<file path="src/rtl/axis_avg_pkg.sv">
// Shared constants and types for the block-averaging decimator.
package axis_avg_pkg;

    localparam int unsigned ACC_W     = 48;
    localparam int unsigned MAX_SHIFT = 16;
    localparam int unsigned CNT_W     = 17;

    // word0 field layout of the configuration bus
    localparam int unsigned SHIFT_LSB = 0;
    localparam int unsigned SHIFT_W   = 5;
    localparam int unsigned EN_BIT    = 8;

    typedef enum logic {
        StIdle,
        StAccum
    } state_e;

endpackage

</file>
<file path="src/rtl/axis_minmax_track.sv">
// Signed running min/max register pair. min_o/max_o already include sample_i,
// so the owner can capture the final block result in the same cycle.
module axis_minmax_track #(
    parameter int unsigned Width = 32
) (
    input  logic                    clk_i,
    input  logic                    rst_i,
    input  logic                    clear_i,
    input  logic                    seed_i,
    input  logic                    update_i,
    input  logic signed [Width-1:0] sample_i,
    output logic signed [Width-1:0] min_o,
    output logic signed [Width-1:0] max_o
);

    logic signed [Width-1:0] min_q, min_d;
    logic signed [Width-1:0] max_q, max_d;

    // Ties keep the stored value; a seed ignores the stale registers entirely.
    always_comb begin
        min_o = seed_i ? sample_i : ((sample_i < min_q) ? sample_i : min_q);
        max_o = seed_i ? sample_i : ((sample_i > max_q) ? sample_i : max_q);
    end

    always_comb begin
        min_d = min_q;
        max_d = max_q;
        if (clear_i) begin
            min_d = '0;
            max_d = '0;
        end else if (update_i) begin
            min_d = min_o;
            max_d = max_o;
        end
    end

    always_ff @(posedge clk_i or posedge rst_i) begin
        if (rst_i) begin
            min_q <= '0;
            max_q <= '0;
        end else begin
            min_q <= min_d;
            max_q <= max_d;
        end
    end

endmodule

</file>
<file path="src/rtl/axis_stream_averager.sv">
// Averages 2^SHIFT consecutive valid samples and emits avg/min/max once per block.
module axis_stream_averager
    import axis_avg_pkg::*;
#(
    parameter int unsigned SAXIS_TDATA_WIDTH     = 32,
    parameter int unsigned MAXIS_TDATA_WIDTH     = 32,
    parameter logic [31:0] configuration_address = 32'd2001
) (
    input  logic                         a_clk,
    input  logic                         a_rst,
    input  logic [31:0]                  config_addr,
    input  logic [511:0]                 config_data,
    input  logic [SAXIS_TDATA_WIDTH-1:0] S_AXIS_tdata,
    input  logic                         S_AXIS_tvalid,
    output logic [MAXIS_TDATA_WIDTH-1:0] M_AXIS_tdata,
    output logic                         M_AXIS_tvalid,
    output logic [MAXIS_TDATA_WIDTH-1:0] M_AXIS_MIN_tdata,
    output logic [MAXIS_TDATA_WIDTH-1:0] M_AXIS_MAX_tdata,
    output logic [31:0]                  block_count
);

    logic [31:0]        word0;
    logic               cfg_wr;
    logic [SHIFT_W-1:0] shift_raw;
    logic [SHIFT_W-1:0] shift_cfg;
    logic               en_cfg;
    logic               unused_cfg;

    state_e                  state_q;
    logic [SHIFT_W-1:0]      shift_q;
    logic signed [ACC_W-1:0] acc_q;
    logic [CNT_W-1:0]        cnt_q;
    logic [MAXIS_TDATA_WIDTH-1:0] avg_q, min_q, max_q;
    logic                    valid_q;
    logic [31:0]             block_count_q;

    logic signed [ACC_W-1:0]             sample_ext;
    logic signed [ACC_W-1:0]             sum;
    logic signed [ACC_W-1:0]             avg_full;
    logic [CNT_W-1:0]                    last_cnt;
    logic                                accept;
    logic                                last;
    logic signed [SAXIS_TDATA_WIDTH-1:0] blk_min, blk_max;

    assign word0      = config_data[31:0];
    assign cfg_wr     = (config_addr == configuration_address);
    assign shift_raw  = word0[SHIFT_LSB +: SHIFT_W];
    assign shift_cfg  = (shift_raw > SHIFT_W'(MAX_SHIFT)) ? SHIFT_W'(MAX_SHIFT) : shift_raw;
    assign en_cfg     = word0[EN_BIT];
    assign unused_cfg = ^{config_data[511:32], word0[31:EN_BIT+1], word0[EN_BIT-1:SHIFT_W]};

    assign sample_ext = {{(ACC_W - SAXIS_TDATA_WIDTH){S_AXIS_tdata[SAXIS_TDATA_WIDTH-1]}},
                         S_AXIS_tdata};
    assign sum        = acc_q + sample_ext;
    assign avg_full   = sum >>> shift_q;
    assign last_cnt   = (CNT_W'(1) << shift_q) - CNT_W'(1);

    // A sample coinciding with a config write is dropped.
    assign accept = (state_q == StAccum) && S_AXIS_tvalid && !cfg_wr;
    assign last   = (cnt_q == last_cnt);

    axis_minmax_track #(
        .Width (SAXIS_TDATA_WIDTH)
    ) u_minmax (
        .clk_i    (a_clk),
        .rst_i    (a_rst),
        .clear_i  (cfg_wr | (accept & last)),
        .seed_i   (accept & (cnt_q == '0)),
        .update_i (accept),
        .sample_i (S_AXIS_tdata),
        .min_o    (blk_min),
        .max_o    (blk_max)
    );

    always_ff @(posedge a_clk or posedge a_rst) begin
        if (a_rst) begin
            state_q       <= StIdle;
            shift_q       <= '0;
            acc_q         <= '0;
            cnt_q         <= '0;
            avg_q         <= '0;
            min_q         <= '0;
            max_q         <= '0;
            valid_q       <= 1'b0;
            block_count_q <= '0;
        end else begin
            valid_q <= 1'b0;
            if (cfg_wr) begin
                // Any write, even an identical one, drops the block in progress.
                shift_q <= shift_cfg;
                state_q <= en_cfg ? StAccum : StIdle;
                acc_q   <= '0;
                cnt_q   <= '0;
            end else begin
                unique case (state_q)
                    StIdle: ;
                    StAccum: begin
                        if (S_AXIS_tvalid) begin
                            if (last) begin
                                avg_q         <= avg_full[MAXIS_TDATA_WIDTH-1:0];
                                min_q         <= blk_min;
                                max_q         <= blk_max;
                                valid_q       <= 1'b1;
                                block_count_q <= block_count_q + 32'd1;
                                acc_q         <= '0;
                                cnt_q         <= '0;
                            end else begin
                                acc_q <= sum;
                                cnt_q <= cnt_q + CNT_W'(1);
                            end
                        end
                    end
                    default: state_q <= StIdle;
                endcase
            end
        end
    end

    assign M_AXIS_tdata     = avg_q;
    assign M_AXIS_MIN_tdata = min_q;
    assign M_AXIS_MAX_tdata = max_q;
    assign M_AXIS_tvalid    = valid_q;
    assign block_count      = block_count_q;

endmodule

</file>
<file path="config.mk">
export PLATFORM = ihp-sg13g2
export DESIGN_NAME = axis_stream_averager
export DESIGN_NICKNAME = d
export VERILOG_FILES = /design/src/rtl/axis_avg_pkg.sv /design/src/rtl/axis_minmax_track.sv /design/src/rtl/axis_stream_averager.sv
export SDC_FILE = /design/constraint.sdc
export NUM_CORES = 1
export LEC_CHECK = 0
export BUFFER_PORTS_ARGS = -buffer_cell sg13g2_buf_2
export CAP_MARGIN = 20
export CORE_ASPECT_RATIO = 0.5
export CORE_MARGIN = 20
export CORE_UTILIZATION = 32
export DETAILED_ROUTE_END_ITERATION = 10
export PLACE_DENSITY = 0.59
export SKIP_LAST_GASP = 1
export SLEW_MARGIN = 10
export SYNTH_ARGS = -nofsm -noshare
export SYNTH_HDL_FRONTEND = slang
export SYNTH_SLANG_ARGS = --single-unit
</file>
<file path="constraint.sdc">
create_clock -name a_clk -period 7.6 [get_ports a_clk]
set_input_delay 2.28 -clock a_clk [delete_from_list [all_inputs] [get_ports a_clk]]
set_output_delay 2.28 -clock a_clk [all_outputs]
set_load 0.1 [all_outputs]
</file>
==> run_results.csv, run 1 <==
group,metric,value,unit
synth,synth-seq-cells,264,
floorplanning,pin_count,708,
timing,slew_viol_final,0,
timing,min_period,5.46,ns
placed_design,place.gp.congestion,0.506,
global_route,grt_pass1_vias,21400,
floorplanning,die_y,292,um
route,drt-initial-drc-count,1427,
synth,synthSimpleGateAreaFrac,24.9,%
synth,muxShareOfSynthArea,7.36,%
critical_path,worstPathArrival,5.61,ns
critical_path,r2r-end,"block_count[31]",
clock_tree,cts_inserted_buffers,42,
global_route,use_metal3,13.9,%
synth,synth_cell_types,39,
clock_tree,root_buffer,"buf_16",
route,routedWlPerCell,33.4,um
critical_path,critPathRequiredTime,7.75,ns
finish,layout_commonest_cell,"buf_1",
power,power,0.00349,W
clock_tree,post-cts-setup-buffer-count,0,
clock_tree,path_clk_slew,0.02,ns
clock_tree,cts.hold.buffers_added,0,
placed_design,post_dp_cell_area,41000,um^2
finish,finalCoreUtilization,34.4,%
route,firstDrtPassIters,7,
clock_tree,clock-sinks,264,
timing,fin_skew,0.0158,ns
global_route,grt-busiest-layer,"Metal2",
critical_path,worst_r2r_path_depth,18,
clock_tree,clkLatencyLatePin,0.29,ns
min_path,holdPathEnd,"block_count[31]",
finish,fin_area,43200,um^2
synth,postSynthNetCount,3555,
clock_tree,h-tree-depth,3,
global_route,use_metal2,19.3,%
floorplanning,chipWidth,545,um
synth,syn_inst,2976,
route,viasPerCell,6.95,
synth,synth_ff_type,"dfrbpq_1",
floorplanning,rows,66,
finish,drive_gt1_share,8.98,%
global_route,grt-ovfl-total,0,
floorplanning,coreArea,126000,um^2
timing,fin_crit_sh,71.9,%
clock_tree,cts.path.max_buffers,3,
synth,yosys_warnings,1,
finish,nets,3693,
finish,fin_cells,3119,
floorplanning,initial_core_util,32.4,%
global_route,grt_use_total,8.19,%
min_path,hold_class,"flip-flop to flip-flop",
synth,synth_area_leader_cell,"dfrbpq_1",
power,power.density,80.9,nW/um^2
min_path,min_from,"block_count[31]",
finish,syn2layout_area_growth,6.05,%
timing,slew_headroom,69.8,%
power,p_leak,5350,nW
synth,yosys.area_share.xor_xnor,6.59,%
timing,hold_viol_final,0,
placed_design,port_buffers,201,
critical_path,r2r_setup_slack,3.71,ns
global_route,grt_util_metal4,0.0891,%
min_path,min_path_cells,1,
synth,yosysSeqAreaShare,31.7,%
route,vias,21700,
synth,synth.top_cell.area_share,31.7,%
synth,synth-compound-area-share,18.1,%
finish,antenna_cells,0,
timing,final-setup-viol-count,0,
floorplanning,dieArea,159000,um^2
floorplanning,n_tap_cell,0,
placed_design,dpl.hpwl,85000,um
timing,rsz0062_at_grt,"no",
clock_tree,ctsResizeCount,0,
synth,synth_comb_area_leader,"simple AND/OR/NAND/NOR gates",
global_route,grt_max_degree,9,
outcome,status,"finished clean",
critical_path,start_kind,"primary input",
placed_design,dp.cells,3070,
critical_path,crit_fanout,8,
clock_tree,cts_tree,"done",
timing,worst_pin_slew,0.758,ns
route,route.detailed.drc,0,
route,drt-total-wl,104000,um
power,ir_worst_vdd,0.00362,V
critical_path,r2r_start,"shift_q[1]",
synth,synthTopCellsByArea,"dfrbpq_1 (32%), o21ai_1 (5.6%), mux2_1 (5.3%)",
global_route,grt_pass1_wl,156000,um
synth,syn_area_per_cell,13.7,um^2
global_route,antenna_found_initial,0,
timing,fin_setup_tns,0,ns
route,ant_nets,0,
finish,final_cell_mix,"buf_1 (304), nand2_1 (292), dfrbpq_1 (264)",
timing,drv_fanout,0,
critical_path,critPathCaptureType,"flip-flop",
timing,fmax,183,MHz
synth,syn_area,40700,um^2
run,maxCapViolCount,0,
critical_path,criticalPathCategory,"primary input to flip-flop",
flip-flops by register name, indices dropped and copies added, names as in the netlist, 5 cells and up:
| register | count |
|---|---|
| M_AXIS_MAX_tdata | 32 |
| M_AXIS_MIN_tdata | 32 |
| M_AXIS_tdata | 32 |
| acc_q | 48 |
| block_count | 32 |
| cnt_q | 17 |
| shift_q | 5 |
| u_minmax.max_q | 32 |
| u_minmax.min_q | 32 |
cell type report:
type / instances / area, um^2
inverter: 140 / 767
multi-input combinational: 2158 / 23200
sequential: 264 / 12900
timing repair buffer: 508 / 4060
clock buffer: 49 / 2220
fill: 8269 / 82500
cell usage after synthesis (6+ instances only):
| cell | n |
|---|---|
| o21ai_1 | 251 |
| inv_1 | 139 |
| nor2b_1 | 65 |
| a21oi_1 | 127 |
| nor4_2 | 7 |
| nand3_1 | 93 |
| nor2_2 | 6 |
| nand3b_1 | 24 |
| xnor2_1 | 125 |
| a221oi_1 | 105 |
| a21o_1 | 97 |
| and4_1 | 26 |
| nor2_1 | 225 |
| mux2_1 | 119 |
| nand2_1 | 292 |
| or2_1 | 33 |
| nor4_1 | 42 |
| buf_2 | 68 |
| nand4_1 | 57 |
| buf_4 | 51 |
| nand2b_1 | 67 |
| mux4_1 | 22 |
| xor2_1 | 60 |
| dfrbpq_1 | 264 |
| and3_1 | 19 |
| and2_1 | 62 |
| a22oi_1 | 104 |
| buf_8 | 17 |
| buf_1 | 277 |
| nor3_1 | 90 |
| or4_1 | 6 |
| or3_1 | 21 |
through the flow:
stage / setup WS (ns) / hold slack (ns)
detailed placement: 1.93 / 0.280
global placement: 1.92 / 0.269
CTS: 2.25 / 0.287
finish: 2.14 / 0.283
floorplan: 0.654 / 0.298
global route: 1.94 / 0.298
layer usage:
metal   routed length [um]  part of all wire (%)  vias to the layer above
Metal5                 318                  0.30                        -
Metal4                3660                   3.5                       29
Metal3               48100                    46                      609
Metal2               52200                    50                    10300
Metal1                   -                     -                    10800
where the power goes:
group | switching [W] | total (W) | internal [W]
logic | 0.000146 | 0.000225 | 0.0000781
registers | 0.0000000000416 | 0.00185 | 0.00185
clock network | 0.000479 | 0.00142 | 0.000937
worst max-delay path, cell delays in order:
cell,delay (ns)
buf_2,0.11
nor2_1,0.08
o21ai_1,0.33
a221oi_1,0.24
nor3_2,0.24
a221oi_1,0.13
buf_1,0.21
or2_1,0.18
a221oi_1,0.49
xnor2_1,0.32
a21oi_1,0.24
a221oi_1,0.39
nand2_1,0.15
a21o_1,0.13
a21oi_1,0.07
worst max-delay path by stage:
stage / start / to / cells after the start
after floorplan: a_rst / M_AXIS_MAX_tdata[0] / 1
after global placement: S_AXIS_tdata[1] / M_AXIS_tdata[16] / 15
after detailed placement: S_AXIS_tdata[1] / M_AXIS_tdata[16] / 15
after CTS: S_AXIS_tdata[1] / M_AXIS_tdata[12] / 15
after global routing: S_AXIS_tdata[1] / M_AXIS_tdata[20] / 15
final: S_AXIS_tdata[1] / M_AXIS_tdata[20] / 15
cells by family (layout without fill, tap and decap cells):
logic type	after synthesis	count (layout)
AOI/OAI and AO/OA	689	689
and+or+nand+nor	1143	1143
xor gates and xnor gates	185	185
muxes	141	141
buffers and inverters	554	697
DFF	264	264
Note: power is estimated with default switching activity, not from simulation.
==> run 2: changes to the inputs <==
- ABC_AREA: default -> 1
- PLACE_DENSITY: 0.59 -> 0.64
- clock period: 7.6 -> 4.7 ns (I/O delays scaled with it)
==> run 2 against run 1 <==
Against the previous run:
- worst hold slack got worse by 0.0014 ns
- core utilization increased by 2.1 points
- global-route usage decreased by 0.97 points
- sequential cell count unchanged
==> run_results.csv, run 2 <==
group,metric,value,unit
outcome,status,"finished clean",
route,wl_metal2,40800,um
min_path,holdPathEnd,"block_count[31]",
power,p_seq_share,53.5,%
critical_path,worstPathArrival,4.49,ns
placed_design,port_buffers,201,
timing,slew_viol_final,0,
placed_design,place.gp.congestion,0.496,
floorplanning,initial_core_util,33.0,%
finish,finalCoreUtilization,36.4,%
route,firstDrtPassIters,5,
synth,synth_ff_type,"dfrbpq_1",
floorplanning,n_tap_cell,0,
synth,synth_cell_types,35,
critical_path,crit_buf_inv,1,
clock_tree,path_clk_slew,0.02,ns
power,p_leak,4090,nW
clock_tree,cts.hold.buffers_added,0,
route,vias,17100,
synth,synthTopCellsByArea,"dfrbpq_1 (40%), nand2_1 (11%), o21ai_1 (7.6%)",
route,ant_nets,0,
timing,min_period,4.34,ns
power,power.switching,0.000968,W
clock_tree,cts_tree,"done",
timing,rsz0062_at_grt,"no",
route,drt-total-wl,74200,um
critical_path,crit_top_cell,"nand2_2",
route,drt-initial-drc-count,768,
timing,fin_setup_tns,0,ns
synth,postSynthNetCount,3106,
timing,fin_crit_sh,92.3,%
critical_path,criticalPathCategory,"primary input to flip-flop",
power,swShare,17.4,%
critical_path,slowest_delay,0.20,ns
critical_path,r2r-end,"M_AXIS_MIN_tdata[21]",
run,maxCapViolCount,0,
route,route.detailed.drc,0,
finish,fillCellCount,6437,
floorplanning,rows,58,
power,power_frac_clock,40.6,%
synth,synth_area_leader_cell,"dfrbpq_1",
finish,nets,3380,
floorplanning,coreArea,98800,um^2
synth,yosys-top-cells-count,"nand2_1 (509), o21ai_1 (273), nor2_1 (272), inv_1 (265), dfrbpq_1 (264)",
clock_tree,clock-sinks,264,
floorplanning,chipWidth,491,um
finish,final_cell_mix,"nand2_1 (509), o21ai_1 (273), nor2_1 (272)",
power,p_comb_share,5.9,%
clock_tree,clkLatencyLatePin,0.28,ns
finish,syn2layout_area_growth,10.6,%
global_route,grt-ovfl-total,0,
power,power.density,155,nW/um^2
critical_path,critPathCaptureType,"flip-flop",
synth,syn_area_per_cell,12.9,um^2
timing,whs,0.282,ns
synth,yosysSeqAreaShare,39.7,%
synth,synth.most_common_cell,"nand2_1",
critical_path,r2r_setup_slack,0.97,ns
finish,layout_commonest_cell,"nand2_1",
synth,yosys_warnings,1,
power,internal_power,0.00460,W
timing,hold_viol_final,0,
finish,largest_reg_flops,48,
power,ir_worst_vdd,0.00475,V
timing,slew_headroom,78.5,%
min_path,hold_class,"flip-flop to flip-flop",
critical_path,worst_r2r_path_depth,19,
global_route,grt_max_degree,9,
timing,worst_pin_slew,0.538,ns
finish,antenna_cells,0,
clock_tree,h-tree-depth,3,
global_route,grt_use_total,7.22,%
route,top_layer,"Metal5",
synth,synth-seq-cells,264,
route,wl_metal4,2000,um
clock_tree,ctsResizeCount,0,
critical_path,critPathSlowestCell,"o21ai_1",
critical_path,critPathRequiredTime,4.85,ns
route,wl_metal3,31300,um
min_path,min_path_cells,1,
placed_design,dp.cells,2757,
timing,fin_skew,0.0118,ns
timing,drv_fanout,0,
clock_tree,cts.path.max_buffers,3,
global_route,grt_pass1_vias,17100,
critical_path,crit_fanout,4,
critical_path,start_kind,"primary input",
synth,syn_area,32600,um^2
route,viasPerCell,6.08,
clock_tree,cts_inserted_buffers,42,
clock_tree,root_buffer,"buf_16",
clock_tree,post-cts-setup-buffer-count,0,
finish,top_register,"acc_q",
global_route,antenna_found_initial,0,
critical_path,critical_path.top_delay_family,"simple AND/OR/NAND/NOR gates",
timing,fmax,231,MHz
finish,drive_gt1_share,11.9,%
synth,syn_inst,2527,
min_path,min_from,"block_count[31]",
floorplanning,dieArea,130000,um^2
power,power,0.00558,W
global_route,grt_pass1_wl,114000,um
floorplanning,pin_count,708,
timing,final-setup-viol-count,0,
synth,synth.top_cell.area_share,39.7,%
floorplanning,die_y,266,um
finish,fin_cells,2806,
placed_design,dpl.hpwl,60500,um
critical_path,r2r_start,"shift_q[2]",
route,routedWlPerCell,26.4,um
-- run 2: cell types whose count changed after synthesis, sizes merged, moves of 59 or more --
cell    previous run  this run
buf              414       170
a221oi           105        10
a21oi            132       200
inv              140       281
xnor2            125        66
a21o              97        21
nand2            295       561
a22oi            104        29
mux2             119         7
-- run 2: metal layers --
| layer | global-route usage (%) | vias to the layer above |
|---|---|---|
| Metal4 | 0.0390 | 4 |
| Metal5 | 0 | - |
| Metal3 | 11.4 | 350 |
| Metal1 | - | 8878 |
| Metal2 | 18.2 | 7835 |
-- run 2: worst max-delay path by stage --
stage,from,to,slack [ns],depth (start not counted)
after floorplan,S_AXIS_tdata[0],M_AXIS_tdata[27],0.74,40
after global placement,S_AXIS_tdata[0],M_AXIS_tdata[29],0.18,36
after detailed placement,S_AXIS_tdata[0],M_AXIS_tdata[25],0.11,36
after CTS,S_AXIS_tdata[0],M_AXIS_tdata[25],0.42,36
after global routing,S_AXIS_tdata[1],M_AXIS_tdata[26],0.01,36
final,S_AXIS_tdata[0],M_AXIS_tdata[26],0.36,36
-- run 2: final cells by class --
type                            instances  area [um^2]  share of cell area, %
Clock buffer                           49         2220                   6.17
Inverter                              281         1570                   4.35
Multi-Input combinational cell       1812        16000                   44.5
Sequential cell                       264        12900                   35.9
Timing Repair Buffer                  400         3270                   9.09
-- run 2: cell families after synthesis --
| group | Yosys count | share of synthesized area (%) |
|---|---|---|
| AOI/OAI and AO/OA | 533 | 15.4 |
| xor gates and xnor gates | 94 | 4.19 |
| buffers and inverters | 451 | 11.1 |
| DFF | 264 | 39.7 |
| muxes | 7 | 0.390 |
| and+or+nand+nor | 1178 | 29.2 |
-- run 2: power by group through the flow --
stage	registers [W]	clock network [W]	logic [W]
2_1_floorplan	0.00302	0	0.000228
3_3_place_gp	0.00301	0	0.000323
3_5_place_dp	0.00301	0	0.000326
4_1_cts	0.00298	0.00228	0.000329
5_1_grt	0.00298	0.00236	0.000371
6_report	0.00298	0.00226	0.000329
-- run 2: per-stage QoR --
stage | instance area [um^2] | setup WS [ns]
after floorplan | 32600 | 0.740
after global placement | 33800 | 0.183
after detailed placement | 33800 | 0.114
after CTS | 36000 | 0.424
after global routing | 36000 | 0.0149
final | 36000 | 0.364
==> run 3: changes to the inputs <==
- PLACE_DENSITY: 0.64 -> 0.63
- SYNTH_HIERARCHICAL: default -> 1
==> run 3 against run 2 <==
Against the previous run:
- via count rose by 2.2%
- synthesized cell count rose by 1.6%
- global-route usage rose by 0.19 points
- clock skew fell by 0.0022 ns
- first-iteration DRC count rose by 26%
- wire length rose by 5.9%
- maximum frequency fell by 0.34%
- synthesized area rose by 2.6%
- largest cell class unchanged
==> run_results.csv, run 3 <==
group,metric,value,unit
route,viasPerCell,6.09,
critical_path,crit_top_cell,"nand2_2",
synth,synth-seq-cells,264,
power,internal_power,0.00463,W
synth,synth_cell_types,36,
clock_tree,clkLatencyLatePin,0.28,ns
critical_path,worst_r2r_path_depth,16,
critical_path,r2r-end,"block_count[3]",
timing,slew_headroom,75.2,%
synth,synth.top_cell.area_share,38.7,%
route,firstDrtPassIters,4,
route,ant_nets,0,
finish,layout_commonest_cell,"nand2_1",
global_route,grt_pass1_vias,17500,
clock_tree,ctsResizeCount,0,
power,swShare,17.5,%
global_route,antenna_found_initial,0,
critical_path,worstPathArrival,4.49,ns
route,route.detailed.drc,0,
min_path,hold_class,"flip-flop to flip-flop",
critical_path,start_kind,"primary input",
power,power,0.00561,W
clock_tree,clock-sinks,264,
synth,syn_inst,2567,
timing,whs,0.281,ns
min_path,holdPathEnd,"block_count[31]",
floorplanning,die_y,269,um
clock_tree,h-tree-depth,3,
floorplanning,dieArea,133000,um^2
timing,fin_skew,0.00951,ns
timing,fmax,230,MHz
finish,fillCellCount,6649,
global_route,grt_pass1_wl,119000,um
finish,drive_gt1_share,16.4,%
power,p_seq_share,53.3,%
power,power.density,149,nW/um^2
synth,syn_area,33400,um^2
clock_tree,cts.path.max_buffers,3,
global_route,grt_use_total,7.40,%
timing,worst_pin_slew,0.623,ns
critical_path,r2r_setup_slack,1.16,ns
critical_path,slowest_delay,0.22,ns
global_route,grt_max_degree,9,
power,p_comb_share,6.4,%
clock_tree,post-cts-setup-buffer-count,0,
route,vias,17400,
synth,synth.most_common_cell,"nand2_1",
finish,syn2layout_area_growth,12.5,%
floorplanning,pin_count,708,
power,ir_worst_vdd,0.0190,V
finish,nets,3439,
power,power_frac_clock,40.3,%
synth,postSynthNetCount,3146,
route,drt-initial-drc-count,965,
timing,rsz0062_at_grt,"no",
clock_tree,cts_tree,"done",
critical_path,critPathSlowestCell,"o21ai_1",
timing,hold_viol_final,0,
floorplanning,rows,59,
critical_path,criticalPathCategory,"primary input to flip-flop",
finish,antenna_cells,0,
critical_path,critPathCaptureType,"flip-flop",
floorplanning,initial_core_util,32.8,%
timing,min_period,4.35,ns
timing,final-setup-viol-count,0,
power,p_leak,4180,nW
run,maxCapViolCount,0,
route,routedWlPerCell,27.4,um
timing,drv_fanout,0,
critical_path,r2r_start,"shift_q[4]",
timing,fin_setup_tns,0,ns
finish,final_cell_mix,"nand2_1 (515), inv_1 (281), dfrbpq_1 (264)",
clock_tree,path_clk_slew,0.02,ns
synth,syn_area_per_cell,13.0,um^2
placed_design,dpl.hpwl,63600,um
synth,yosys-top-cells-count,"nand2_1 (515), inv_1 (282), dfrbpq_1 (264), nand3_1 (245), nor2_1 (189)",
min_path,min_from,"block_count[31]",
timing,slew_viol_final,0,
clock_tree,cts.hold.buffers_added,0,
min_path,min_path_cells,1,
clock_tree,cts_inserted_buffers,42,
finish,largest_reg_flops,48,
critical_path,crit_fanout,4,
placed_design,port_buffers,201,
global_route,grt-ovfl-total,0,
synth,yosys_warnings,4,
synth,synth_area_leader_cell,"dfrbpq_1",
floorplanning,chipWidth,497,um
finish,top_register,"acc_q",
synth,yosysSeqAreaShare,38.7,%
synth,synth_ff_type,"dfrbpq_1",
power,power.switching,0.000982,W
route,drt-total-wl,78500,um
critical_path,critPathRequiredTime,4.84,ns
clock_tree,root_buffer,"buf_16",
synth,synthTopCellsByArea,"dfrbpq_1 (39%), nand2_1 (11%), nand3_1 (6.6%)",
outcome,status,"finished clean",
floorplanning,n_tap_cell,0,
placed_design,place.gp.congestion,0.522,
timing,fin_crit_sh,92.6,%
floorplanning,coreArea,102000,um^2
## run 3: cell count changes after synthesis, moves of 68 or more
cell	delta
o21ai_1	-129
nor2_1	-83
a21oi_1	-88
nand2_2	+109
nand3_1	+97
and2_1	+68
mux2_1	+69
## run 3: per-stage QoR
| step | instance area, um^2 | util [%] | std cells | worst slack [ns] |
|---|---|---|---|---|
| 2_1_floorplan | 33400 | - | 2567 | 0.773 |
| 3_3_place_gp | 35400 | 34.8 | 2816 | 0.140 |
| 3_5_place_dp | 35400 | 34.8 | 2816 | 0.122 |
| 4_1_cts | 37600 | 37.0 | 2865 | 0.417 |
| 5_1_grt | 37600 | 37.0 | 2865 | 0.0781 |
| 6_report | 37600 | 37.0 | 2865 | 0.350 |
## run 3: kinds of logic (layout without fill, tap and decap cells)
logic type / count (synthesis) / count (layout) / share of synthesized area (%)
buffers and inverters: 443 / 741 / 8.76
xor gates and xnor gates: 102 / 102 / 4.43
AOI/OAI and AO/OA: 330 / 330 / 9.62
DFF: 264 / 264 / 38.7
muxes: 76 / 76 / 4.13
and+or+nand+nor: 1352 / 1352 / 34.4
## run 3: per-layer routing
layer	GRT usage, %	wire length (um)
Metal5	0	56
Metal4	0.112	2200
Metal3	11.8	34100
Metal2	18.4	42100
## run 3: area by class of cell
class / count / area (um^2) / area share (%)
sequential: 264 / 12900 / 34.4
timing repair buffer: 383 / 3150 / 8.37
inverter: 309 / 1750 / 4.64
multi-input combinational: 1860 / 17600 / 46.7
clock buffer: 49 / 2220 / 5.91
## run 3: worst max-delay path, delay by kind of cell
kind | cells | cell delay, ns
xor gates and xnor gates | 1 | 0.17
and+or+nand+nor | 34 | 2.38
AOI/OAI and AO/OA | 3 | 0.44
buffers and inverters | 1 | 0.10
## run 3: how the worst max path moves through the flow
stage	to	start	slack [ns]	cells past startpoint
after floorplan	M_AXIS_tdata[22]	S_AXIS_tdata[2]	0.77	43
after global placement	M_AXIS_tdata[19]	S_AXIS_tdata[2]	0.14	39
after detailed placement	M_AXIS_tdata[19]	S_AXIS_tdata[2]	0.12	39
after CTS	M_AXIS_tdata[19]	S_AXIS_tdata[2]	0.42	39
after global routing	M_AXIS_tdata[28]	S_AXIS_tdata[2]	0.08	42
final	M_AXIS_tdata[20]	S_AXIS_tdata[2]	0.35	39
## run 3: power by group through the flow
stage,clock network [W],logic [W],registers (W)
finish,0.00226,0.000358,0.00299
global route,0.00236,0.000398,0.00299
CTS,0.00228,0.000358,0.00299
detailed placement,0,0.000355,0.00301
global placement,0,0.000351,0.00301
floorplan,0,0.000239,0.00302
